===== config.mk =====
export PLATFORM = ihp-sg13g2
export DESIGN_NAME = bb_mux_sel_ctrl
export DESIGN_NICKNAME = d
export VERILOG_FILES = /design/src/rtl/bb_mux_sel_ctrl.sv
export SDC_FILE = /design/constraint.sdc
export NUM_CORES = 1
export LEC_CHECK = 0
export BUFFER_PORTS_ARGS = -buffer_cell sg13g2_buf_2
export CAP_MARGIN = 40
export CORE_MARGIN = 25
export CORE_UTILIZATION = 41
export DETAILED_ROUTE_END_ITERATION = 16
export GPL_ROUTABILITY_DRIVEN = 0
export RECOVER_POWER = 25
export SETUP_SLACK_MARGIN = 0.5
export SLEW_MARGIN = 20
export SYNTH_ARGS = -nofsm -noshare
export SYNTH_HDL_FRONTEND = slang
export SYNTH_SLANG_ARGS = --single-unit

===== constraint.sdc =====
create_clock -name clk -period 1.3 [get_ports clk]
set_input_delay 0.065 -clock clk [delete_from_list [all_inputs] [get_ports clk]]
set_output_delay 0.065 -clock clk [all_outputs]
set_load 0.02 [all_outputs]

===== src/rtl/bb_mux_sel_ctrl.sv =====
// bb_mux_sel_ctrl
//   Sequencer that owns the select line of a clock/reset mux cell and changes
//   it only inside a safe window: hold the downstream domain in reset, gate its
//   clock, flip the select, let the mux settle, ungate, then release reset.
//
// Ports
//   clk      in   controller clock (free-running, not the muxed clock)
//   rst      in   asynchronous active-high reset
//   sw_req   in   single-cycle switch request pulse
//   sw_tgt   in   requested select value, sampled together with sw_req
//   sw_busy  out  high while a switch sequence is in progress
//   sw_done  out  one-cycle pulse when a request completes
//   sw_err   out  one-cycle pulse when a request is rejected (not idle)
//   mux_sel  out  select input of the mux cell (0 = ina, 1 = inb)
//   clk_en   out  downstream clock-gate enable
//   dom_rst  out  active-high reset for the downstream domain
//
// Every output comes straight from a flop. Each flop's next value is decoded
// from the next state, so the outputs line up with the state they belong to.
module bb_mux_sel_ctrl #(
  parameter int PRE_CYC    = 4,
  parameter int OFF_CYC    = 2,
  parameter int SETTLE_CYC = 4,
  parameter int POST_CYC   = 8,
  parameter bit RESET_SEL  = 1'b0
) (
  input  logic clk,
  input  logic rst,
  input  logic sw_req,
  input  logic sw_tgt,
  output logic sw_busy,
  output logic sw_done,
  output logic sw_err,
  output logic mux_sel,
  output logic clk_en,
  output logic dom_rst
);

  typedef enum logic [2:0] {
    S_IDLE   = 3'd0,
    S_PRE    = 3'd1,
    S_GATE   = 3'd2,
    S_SETTLE = 3'd3,
    S_POST   = 3'd4,
    S_DONE   = 3'd5
  } state_t;

  // The shared counter is loaded with N-1 on state entry and the state is
  // left when it reads zero, so a state lasts exactly N cycles.
  localparam logic [7:0] PRE_LD    = 8'(PRE_CYC - 1);
  localparam logic [7:0] OFF_LD    = 8'(OFF_CYC - 1);
  localparam logic [7:0] SETTLE_LD = 8'(SETTLE_CYC - 1);
  localparam logic [7:0] POST_LD   = 8'(POST_CYC - 1);

  state_t     state_q, state_d;
  logic [7:0] cnt_q, cnt_d;
  logic       tgt_q, tgt_d;
  logic       mux_sel_q, mux_sel_d;
  logic       clk_en_q, clk_en_d;
  logic       dom_rst_q, dom_rst_d;
  logic       sw_busy_q, sw_busy_d;
  logic       sw_done_q, sw_done_d;
  logic       sw_err_q, sw_err_d;
  logic       cnt_last;

  assign cnt_last = (cnt_q == 8'd0);

  always_comb begin
    state_d   = state_q;
    cnt_d     = cnt_q;
    tgt_d     = tgt_q;
    mux_sel_d = mux_sel_q;
    sw_done_d = 1'b0;
    // Anything arriving outside IDLE (DONE included) is turned away without
    // disturbing the running sequence.
    sw_err_d  = sw_req && (state_q != S_IDLE);

    case (state_q)
      S_IDLE: begin
        if (sw_req) begin
          if (sw_tgt != mux_sel_q) begin
            state_d = S_PRE;
            cnt_d   = PRE_LD;
            tgt_d   = sw_tgt;
          end else begin
            // Already on the requested input: acknowledge, touch nothing.
            sw_done_d = 1'b1;
          end
        end
      end
      S_PRE: begin
        if (cnt_last) begin
          state_d = S_GATE;
          cnt_d   = OFF_LD;
        end else begin
          cnt_d = cnt_q - 8'd1;
        end
      end
      S_GATE: begin
        if (cnt_last) begin
          // The only place the select moves: clock gated and domain in reset.
          state_d   = S_SETTLE;
          cnt_d     = SETTLE_LD;
          mux_sel_d = tgt_q;
        end else begin
          cnt_d = cnt_q - 8'd1;
        end
      end
      S_SETTLE: begin
        if (cnt_last) begin
          state_d = S_POST;
          cnt_d   = POST_LD;
        end else begin
          cnt_d = cnt_q - 8'd1;
        end
      end
      S_POST: begin
        if (cnt_last) begin
          state_d   = S_DONE;
          sw_done_d = 1'b1;
        end else begin
          cnt_d = cnt_q - 8'd1;
        end
      end
      S_DONE: begin
        state_d = S_IDLE;
      end
      default: begin
        state_d = S_IDLE;
      end
    endcase

    // Output levels decoded from the state being entered.
    clk_en_d  = !((state_d == S_GATE) || (state_d == S_SETTLE));
    dom_rst_d = (state_d == S_PRE) || (state_d == S_GATE) ||
                (state_d == S_SETTLE) || (state_d == S_POST);
    sw_busy_d = (state_d != S_IDLE);
  end

  always_ff @(posedge clk or posedge rst) begin
    if (rst) begin
      state_q   <= S_IDLE;
      cnt_q     <= 8'd0;
      tgt_q     <= RESET_SEL;
      mux_sel_q <= RESET_SEL;
      clk_en_q  <= 1'b1;
      dom_rst_q <= 1'b1;
      sw_busy_q <= 1'b0;
      sw_done_q <= 1'b0;
      sw_err_q  <= 1'b0;
    end else begin
      state_q   <= state_d;
      cnt_q     <= cnt_d;
      tgt_q     <= tgt_d;
      mux_sel_q <= mux_sel_d;
      clk_en_q  <= clk_en_d;
      dom_rst_q <= dom_rst_d;
      sw_busy_q <= sw_busy_d;
      sw_done_q <= sw_done_d;
      sw_err_q  <= sw_err_d;
    end
  end

  assign sw_busy = sw_busy_q;
  assign sw_done = sw_done_q;
  assign sw_err  = sw_err_q;
  assign mux_sel = mux_sel_q;
  assign clk_en  = clk_en_q;
  assign dom_rst = dom_rst_q;

endmodule

== After elaboration in Yosys (flattened, before gate mapping) ==
Index checks and enable logic that the tools add are counted.

* Add/subtract/negate cells: 1
* Equal/unequal tests: 12
* Multiplexer cells: 18
* Reductions and logical operators: 14

{| class="wikitable"
|+ Operator list
! kind !! count
|-
| $mux W8 || 6
|-
| $pmux W8 S5 || 1
|-
| $mux W3 || 6
|-
| $pmux W3 S5 || 1
|-
| $eq A3 B2 Y1 const B || 4
|-
| $logic_not A8 Y1 || 1
|-
| $sub A8 B1 Y8 const B || 1
|-
| $eq A3 B1 Y1 const B || 2
|-
| $eq A3 B3 Y1 const B || 2
|-
| $ne A2 B2 Y1 const B || 3
|-
| $reduce_bool A3 Y1 || 2
|-
| $reduce_bool A5 Y1 || 1
|-
| $logic_or A1 B1 Y1 || 4
|-
| $reduce_and A4 Y1 || 1
|-
| $logic_not A3 Y1 || 1
|-
| $mux W1 || 3
|-
| $reduce_and A3 Y1 || 1
|-
| $pmux W1 S2 || 1
|-
| $reduce_and A2 Y1 || 1
|-
| $logic_and A1 B1 Y1 || 1
|-
| $logic_not A1 Y1 || 1
|-
| $ne A1 B1 Y1 || 1
|}

* Register bits after elaboration: 18
* Input port bits: 4
* Output and inout bits: 6
* Word-level logic and storage cells: 54

== Depth between registers and ports, before layout ==
Gate-level depths: netlist of run 1.

* Depth after elaboration: 8
* Mapped depth: 6
* Gate-level depth less buffers: 4

== Worst setup path before layout of run 1 ==
OpenSTA, ideal clock, no wires.

* Path type: register -> register
* Start: register cnt_q[0]
* End: register mux_sel_q, in the netlist mux_sel
* Setup time: 0.119 ns
* Arrival time: 0.967 ns
* Required time: 1.181 ns
* Path slack: 0.214 ns
* Stages on the path, launching flop included: 5
* Path buffers: 0
* Period minus slack after synthesis: 1.086 ns
* Path through: dfrbpq_1 -> nor3_2 -> nand3_1 -> or3_1 -> mux2_1

* Longest elaborated chain between the ends: 2

{| class="wikitable"
|+ Ends and longest elaborated chain
! item !! line !! RTL
|-
| start, declared || 56 || <nowiki>logic [7:0] cnt_q, cnt_d;</nowiki>
|-
| start signal, assigned || 153 || <nowiki>cnt_q <= cnt_d;</nowiki>
|-
| $logic_not A8 Y1 || 66 || <nowiki>assign cnt_last = (cnt_q == 8'd0);</nowiki>
|-
| $reduce_and A2 Y1 (no line) || -- ||
|-
| end signal, assigned || 155 || <nowiki>mux_sel_q <= mux_sel_d;</nowiki>
|-
| end, declared || 58 || <nowiki>logic mux_sel_q, mux_sel_d;</nowiki>
|}

No other way between the ends.
A chain may end at the register's enable or synchronous reset.

== Worst setup path in the final report of run 1 ==
* Start: register cnt_q[2]
* End: register sw_done_q, in the netlist sw_done

* Longest elaborated chain between the ends: 3

{| class="wikitable"
|+ Ends and longest elaborated chain
! item !! line !! RTL
|-
| $logic_not A8 Y1 || 66 ||
|-
| $mux W1 || 118 || <nowiki>if (cnt_last) begin</nowiki>
|-
| $pmux W1 S2 || 78 || <nowiki>case (state_q)</nowiki>
|-
| via sw_done_d || 62 || <nowiki>logic sw_done_q, sw_done_d;</nowiki>
|-
| end signal, assigned || 159 || <nowiki>sw_done_q <= sw_done_d;</nowiki>
|-
| end, declared || 62 ||
|}

The timed path passes the listed nets, and every way through them passes these cells.

==> impl_metrics.env, run 1 <==
export IMPL_drtPass1Iterations=4
export IMPL_synth_area_per_cell_um2=15.9
export IMPL_drive_gt1_share_pct=26.7
export IMPL_clock_latency_ns=0.19
export IMPL_setup_viol=0
export IMPL_via_count=1029
export IMPL_fmax_ghz=0.969
export IMPL_gr_total_overflow=0
export IMPL_slew_headroom_pct=90.7
export IMPL_ys_top_cells_by_count="dfrbpq_1 (18), inv_1 (12), o21ai_1 (10)"
export IMPL_drt_total_wl_um=3880
export IMPL_ys_warn_count=1
export IMPL_ys_top_cells_by_area="dfrbpq_1 (49%), o21ai_1 (5.0%), a21oi_1 (4.0%)"
export IMPL_ff_latch_area_um2=900
export IMPL_cts_sinks=18
export IMPL_synth_fp_nets=118
export IMPL_cts_tree="done"
export IMPL_grt_max_degree=9
export IMPL_grtUsageTotal_pct=3.77
export IMPL_final_nets=175
export IMPL_numCtsBuffers=5
export IMPL_route_detailed_drc=0
export IMPL_hold_buffers=0
export IMPL_leakagePower_nw=128
export IMPL_drt_initial_drc_count=110
export IMPL_period_needed_ns=1.03
export IMPL_hpwlAfterDp_um=2250
export IMPL_cp_required_ns=1.38
export IMPL_floorplan_initialDensity_pct=43.0
export IMPL_die_width_um=117
export IMPL_multiInputGateArea_um2=882
export IMPL_synth_top_cell_area_share_pct=48.5
export IMPL_finalCritPeriodShare_pct=79.4
export IMPL_ios=10
export IMPL_nFillCells=239
export IMPL_syn_to_final_growth_pct=30.8
export IMPL_num_rows=17
export IMPL_yosysSeqAreaShare_pct=48.5
export IMPL_dieArea_um2=13600
export IMPL_grt_pass1_vias=992
export IMPL_maxSlewViolCount=0
export IMPL_cts_root_buf="buf_2"
export IMPL_pwr_density_cell_nw_per_um2=403
export IMPL_ir_drop_v=0.00241
export IMPL_min_path_type="input port to flop"
export IMPL_yosysMostFrequentCell="dfrbpq_1"
export IMPL_rsz0062_at_grt="yes"
export IMPL_clk_path_buf_depth=2
export IMPL_antenna_cells=0
export IMPL_io_buffers=9
export IMPL_skew_ns=0.00877
export IMPL_fanout_violations=0
export IMPL_status="finished, final reports clean"
export IMPL_crit_arrival_ns=1.11
export IMPL_ys_flop_type="dfrbpq_1"
export IMPL_start_kind="flop"
export IMPL_taps=0
export IMPL_ys_types=28
export IMPL_post_drt_wl_per_cell_um=22.5
export IMPL_antenna_found_initial=0
export IMPL_mappedNetlistArea_um2=1820
export IMPL_h_tree_depth=2
export IMPL_synth_seq_cells=18
export IMPL_maxCapViolCount=0
export IMPL_hold_violations=0
export IMPL_final_cell_area_um2=2380
export IMPL_ant_nets=0
export IMPL_grt_pass1_wl_um=5880
export IMPL_core_area_um2=4230
export IMPL_via_per_inst=5.98
export IMPL_path_max_fanout=5
export IMPL_crit_type="flop to flop"
export IMPL_worst_pin_slew_ns=0.234
export IMPL_finalSetupTns_ns=0
export IMPL_clk_pin_slew_ns=0.06
export IMPL_synthDominantAreaCellType="dfrbpq_1"
export IMPL_die_y_um=117
export IMPL_synthCells=114
export IMPL_dpl_instance_area_um2=1930
export IMPL_crit_path_end_kind="flop"
## path summary, 6_finish.rpt
path	start	end	slack, ns	cells past startpoint
min in group asynchronous	rst	dom_rst	0.15	2
hold reg to reg	tgt_q	tgt_q	0.31	2
setup / recovery	cnt_q[2]	sw_done	0.27	6
setup reg to reg	cnt_q[2]	sw_done	0.27	6
hold / removal	sw_tgt	tgt_q	0.05	3
max in group asynchronous	rst	cnt_q[0]	0.84	3
## repair_timing
action / CTS / global route
endpoints found under the setup margin: 17 / 18
setup buffers: 33 / 6
gates resized for setup: 12 / 7
pin swaps: 15 / 13
hold endpoints to repair: 0 / 0
## kinds of logic after synthesis
group	synth area share, %
buffers and inverters	5.29
muxes	3.09
AOI/OAI and AO/OA	13.9
DFF	48.5
and+or+nand+nor	27.6
xor gates and xnor gates	1.60
## metal layers
layer	global-route usage, %	vias up	routed length, um	part of all wire, %
Metal5	0	-	0	0
Metal4	0.0676	0	205	5.3
Metal3	5.10	45	1450	38
Metal2	10.6	449	2220	57
Metal1	-	535	-	-
## worst max-delay path, cell delays in order (launching register included)
cell and delay (ns):
dfrbpq_2 0.21, nor3_2 0.17, nand3_1 0.15, buf_2 0.12
buf_1 0.06, o21ai_1 0.10, and2_1 0.11
## through the flow
step	hold WS, ns	utilization (%)	std cells	setup slack [ns]	power [W]
finish	0.0453	56.3	172	0.268	0.000958
detailed placement	0.238	45.8	125	0.207	0.000747
CTS	0.0372	54.3	166	0.338	0.000961
global route	0.0379	56.3	172	0.213	0.000985
floorplan	0.152	-	114	0.277	0.000738
global placement	0.234	45.8	125	0.198	0.000747
## power by group
| part | internal, W | switching, W |
|---|---|---|
| Combinational | 0.00000776 | 0.0000148 |
| Sequential | 0.000717 | 0.000000192 |
| Clock | 0.0000897 | 0.000129 |
## cells in the final DEF (no fill, tap or decap)
cell type   n
nand2_1     3
xor2_1      1
mux2_2      1
or2_1       2
mux2_1      2
a22oi_1     3
nor2_1      5
and2_2      1
nor3_2      3
a21o_1      1
nand2_2     2
or3_2       1
dfrbpq_1    8
o21ai_1    10
nor3_1      3
and3_2      1
nand4_1     3
buf_8       3
or3_1       2
and2_1      2
nor2b_1     2
xnor2_1     1
a21oi_1     7
nor2_2      2
a221oi_1    3
buf_1      37
buf_2      20
and4_1      2
and3_1      1
dfrbpq_2   10
nand3b_1    5
nor4_1      1
a21oi_2     1
nor4_2      1
nand3_1     6
inv_1      14
nand2b_1    2
## area by class of cell
class | count | area share, %
inverter | 12 | 2.75
timing repair buffer | 54 | 19.7
multi-input combinational | 80 | 37.1
sequential | 18 | 37.8
clock buffer | 6 | 2.21
clock inverter | 2 | 0.458
## state kept, by name, indices dropped and copies added (netlist names)
name,flops
tgt_q,1
cnt_q,8
clk_en,1
state_q,3
sw_done,1
sw_busy,1
mux_sel,1
sw_err,1
dom_rst,1
(Power assumes the default switching activity.)
==> run 2: changes to the inputs <==
==> constraint.sdc (replaced) <==
create_clock -name clk -period 0.9 [get_ports clk]
set_input_delay 0.045 -clock clk [delete_from_list [all_inputs] [get_ports clk]]
set_output_delay 0.045 -clock clk [all_outputs]
set_load 0.02 [all_outputs]
==> impl_metrics.env, run 2 (synthesis results as in run 1) <==
export IMPL_ir_drop_v=0.00503
export IMPL_fanout_violations=0
export IMPL_clk_pin_slew_ns=0.07
export IMPL_antenna_cells=0
export IMPL_final_setup_worst_slack_ns=-0.0778
export IMPL_multiInputGateArea_um2=880
export IMPL_crit_arrival_ns=1.07
export IMPL_metal3_length_um=1600
export IMPL_hold_buffers=0
export IMPL_die_y_um=117
export IMPL_crit_type="flop to flop"
export IMPL_cp_required_ns=1.00
export IMPL_drtPass1Iterations=4
export IMPL_grt_pass1_vias=1083
export IMPL_post_drt_wl_per_cell_um=22.0
export IMPL_clock_latency_ns=0.21
export IMPL_pwr_density_cell_nw_per_um2=529
export IMPL_status="finished with violations"
export IMPL_dieArea_um2=13600
export IMPL_final_common_cell="buf_1"
export IMPL_cts_sinks=18
export IMPL_grt_pass1_wl_um=6690
export IMPL_hpwlAfterDp_um=2980
export IMPL_crit_path_end_kind="flop"
export IMPL_reg_top3="cnt_q (8), state_q (3)"
export IMPL_ios=10
export IMPL_clk_path_buf_depth=2
export IMPL_drt_total_wl_um=4200
export IMPL_core_area_um2=4230
export IMPL_period_needed_ns=0.978
export IMPL_antenna_found_initial=0
export IMPL_hold_violations=0
export IMPL_route_detailed_drc=0
export IMPL_syn_to_final_growth_pct=45.6
export IMPL_start_kind="flop"
export IMPL_final_cell_mix="buf_1 (50), buf_2 (21), inv_1 (12)"
export IMPL_rsz0062_at_grt="yes"
export IMPL_cts_tree="done"
export IMPL_setup_viol=15
export IMPL_worst_pin_slew_ns=0.237
export IMPL_h_tree_depth=2
export IMPL_grt_max_degree=9
export IMPL_nFillCells=219
export IMPL_cts_root_buf="buf_2"
export IMPL_min_path_type="input port to flop"
export IMPL_metal4WireLength_um=234
export IMPL_via_per_inst=5.94
export IMPL_top_register="cnt_q"
export IMPL_ff_latch_area_um2=902
export IMPL_fmax_ghz=1.02
export IMPL_grtUsageTotal_pct=4.30
export IMPL_leakagePower_nw=117
export IMPL_ant_nets=0
export IMPL_final_cell_area_um2=2650
export IMPL_finalSetupTns_ns=-0.788
export IMPL_slew_headroom_pct=90.6
export IMPL_floorplan_initialDensity_pct=43.0
export IMPL_num_rows=17
export IMPL_wl_metal2_um=2360
export IMPL_skew_ns=0.0159
export IMPL_numCtsBuffers=5
export IMPL_routed_top_layer="Metal4"
export IMPL_taps=0
export IMPL_die_width_um=117
export IMPL_largest_reg_flops=8
export IMPL_gr_total_overflow=0
export IMPL_drive_gt1_share_pct=28.3
export IMPL_finalCritPeriodShare_pct=109
export IMPL_total_power_w=0.00140
export IMPL_io_buffers=9
export IMPL_final_nets=194
export IMPL_maxSlewViolCount=0
export IMPL_maxCapViolCount=0
export IMPL_hold_ws_ns=0.0231
export IMPL_r2r_slack_ns=-0.08
export IMPL_violations="negative setup slack"
export IMPL_via_count=1135
export IMPL_path_max_fanout=3
export IMPL_dpl_instance_area_um2=2230
export IMPL_drt_initial_drc_count=90
## run 2: where the power goes
| group | internal (W) | switching [W] | total (W) |
|---|---|---|---|
| clock | 0.000130 | 0.000197 | 0.000327 |
| combinational | 0.0000159 | 0.0000221 | 0.0000380 |
| sequential | 0.00104 | 0.000000909 | 0.00104 |
| total | 0.00118 | 0.000220 | 0.00140 |
## run 2: metrics by stage
stage	util, %	setup WS, ns	instances
5_1_grt	62.6	-0.190	191
3_3_place_gp	52.9	-0.0866	164
2_1_floorplan	-	-0.123	114
3_5_place_dp	52.9	-0.0915	164
4_1_cts	60.0	-0.0675	187
6_report	62.6	-0.0778	191
## run 2: cell type report
type / count / share of cell area [%]
clock buffers: 6 / 1.99
flip-flops and latches: 18 / 34.1
repair buffers: 73 / 27.7
multi-input cells: 80 / 33.2
clock inverters: 2 / 0.411
inverters: 12 / 2.60
## run 2: final timing paths
path | cells after the start | startpoint | end
worst max register to register | 9 | cnt_q[7] | cnt_q[4]
worst min-delay path | 3 | sw_tgt | tgt_q
worst min register to register | 2 | tgt_q | tgt_q
max in group asynchronous | 3 | rst | tgt_q
min in group asynchronous | 2 | rst | cnt_q[7]
worst max-delay path | 9 | cnt_q[7] | cnt_q[4]
## run 2: metal layers
| layer | global-route usage (%) | up-vias |
|---|---|---|
| Metal1 | - | 574 |
| Metal2 | 11.7 | 512 |
| Metal3 | 6.16 | 49 |
| Metal4 | 0.0338 | 0 |
| Metal5 | 0 | - |
## run 2: worst max-delay path: stages, from the launching register on
cell      delay [ns]
dfrbpq_2        0.20
nor3_2          0.14
buf_1           0.11
buf_1           0.07
buf_1           0.06
buf_1           0.06
buf_1           0.06
nor4_1          0.04
o21ai_1         0.09
o21ai_1         0.05
## run 2: what timing repair did
action,in CTS,in global routing
setup buffers,15,4
resized for setup,24,11
pin swaps,13,9
setup endpoints to repair,24,24
==> run 3: changes to the inputs <==
==> constraint.sdc (replaced) <==
create_clock -name clk -period 1.1 [get_ports clk]
set_input_delay 0.055 -clock clk [delete_from_list [all_inputs] [get_ports clk]]
set_output_delay 0.055 -clock clk [all_outputs]
set_load 0.02 [all_outputs]
==> impl_metrics.env, run 3 (synthesis results as in run 1) <==
export IMPL_status="finished, final reports clean"
export IMPL_worst_pin_slew_ns=0.278
export IMPL_crit_path_end_kind="flop"
export IMPL_start_kind="flop"
export IMPL_fanout_violations=0
export IMPL_hold_buffers=0
export IMPL_critPathBufInv=2
export IMPL_drt_total_wl_um=3770
export IMPL_finalSetupTns_ns=0
export IMPL_slowest_stage="dfrbpq_2"
export IMPL_route_detailed_drc=0
export IMPL_ir_drop_v=0.00301
export IMPL_ant_nets=0
export IMPL_r2r_cells=6
export IMPL_clk_path_buf_depth=2
export IMPL_final_common_cell="buf_1"
export IMPL_core_area_um2=4230
export IMPL_grtUsageTotal_pct=3.92
export IMPL_h_tree_depth=2
export IMPL_reg_top3="cnt_q (8), state_q (3)"
export IMPL_drive_gt1_share_pct=31.5
export IMPL_post_drt_wl_per_cell_um=22.4
export IMPL_antenna_cells=0
export IMPL_pwr_density_cell_nw_per_um2=460
export IMPL_skew_ns=0.00445
export IMPL_final_nets=171
export IMPL_ios=10
export IMPL_hpwlAfterDp_um=2480
export IMPL_cts_root_buf="buf_2"
export IMPL_crit_arrival_ns=1.09
export IMPL_grt_max_degree=9
export IMPL_clk_pin_slew_ns=0.05
export IMPL_gr_total_overflow=0
export IMPL_maxSlewViolCount=0
export IMPL_slew_headroom_pct=88.9
export IMPL_fmax_ghz=0.976
export IMPL_hold_violations=0
export IMPL_via_count=1031
export IMPL_drt_initial_drc_count=101
export IMPL_period_needed_ns=1.02
export IMPL_cp_cell_sequence="nor3_2, buf_8, buf_2, nand4_1, xnor2_1, nor2_1"
export IMPL_setup_viol=0
export IMPL_io_buffers=9
export IMPL_num_rows=17
export IMPL_grt_pass1_vias=1032
export IMPL_top_register="cnt_q"
export IMPL_total_power_w=0.00112
export IMPL_die_y_um=117
export IMPL_min_path_cells=3
export IMPL_taps=0
export IMPL_rsz0062_at_grt="yes"
export IMPL_crit_cells=6
export IMPL_cts_sinks=18
export IMPL_syn_to_final_growth_pct=34.4
export IMPL_cp_required_ns=1.17
export IMPL_cts_tree="done"
export IMPL_final_setup_worst_slack_ns=0.0750
export IMPL_clock_latency_ns=0.19
export IMPL_cpLargestDelayFamily="simple AND/OR/NAND/NOR gates"
export IMPL_largest_reg_flops=8
export IMPL_path_max_fanout=3
export IMPL_leakagePower_nw=128
export IMPL_dieArea_um2=13600
export IMPL_final_cell_mix="buf_1 (29), buf_2 (20), inv_1 (12)"
export IMPL_finalCritPeriodShare_pct=93.2
export IMPL_pre_cts_slack_ns=0.00655
export IMPL_via_per_inst=6.14
export IMPL_crit_type="flop to flop"
export IMPL_min_path_type="input port to flop"
export IMPL_cpPeakStageDelay_ns=0.20
export IMPL_numCtsBuffers=5
export IMPL_drtPass1Iterations=4
export IMPL_die_width_um=117
export IMPL_floorplan_initialDensity_pct=43.0
export IMPL_grt_pass1_wl_um=6080
export IMPL_maxCapViolCount=0
export IMPL_antenna_found_initial=0
[run 3: changes by cell type in the layout (fill, tap and decap cells not counted), sizes merged]
cell  previous run  this run
buf             79        56
[run 3: worst paths after layout]
check,from,endpoint,slack (ns)
min reg2reg,cnt_q[7],cnt_q[7],0.30
max,cnt_q[0],clk_en,0.08
max reg2reg,cnt_q[0],clk_en,0.08
min in group asynchronous,rst,cnt_q[0],0.12
min,sw_tgt,tgt_q,0.04
max in group asynchronous,rst,cnt_q[6],0.68
[run 3: final cells by class]
type	instances	area, um^2
timing repair buffer	50	526
multi-input combinational	80	884
sequential	18	902
clock inverter	2	10.9
clock buffer	6	52.6
fill	227	1780
inverter	12	68.9
[run 3: through the flow]
stage | cells | util [%] | instance area, um^2 | hold slack, ns
finish | 168 | 57.8 | 2440 | 0.0397
global route | 168 | 57.8 | 2440 | 0.0252
global placement | 132 | 47.1 | 1990 | 0.227
detailed placement | 132 | 47.1 | 1990 | 0.236
floorplan | 114 | - | 1890 | 0.146
CTS | 162 | 53.8 | 2270 | 0.0336
[run 3: routing by layer]
layer	track usage, %	wire (um)	vias to the layer above
Metal1	-	-	527
Metal2	10.1	2050	465
Metal3	6.01	1530	39
Metal4	0	187	0
Metal5	0	0	-
[run 3: report_power, final]
| part | switching (W) | internal (W) |
|---|---|---|
| sequential | 0.000000196 | 0.000848 |
| clock | 0.000143 | 0.000106 |
| combinational | 0.0000165 | 0.00000879 |
[run 3: tightest hold or removal path, cell delays in order]
cell and delay, ns:
buf_2 0.07, a21oi_2 0.04, a21oi_2 0.03
[run 3: what timing repair did]
action / in CTS / in global routing
pin swaps: 17 / 14
setup buffers: 22 / 6
endpoints found under the setup margin: 18 / 21
resized for setup: 17 / 18
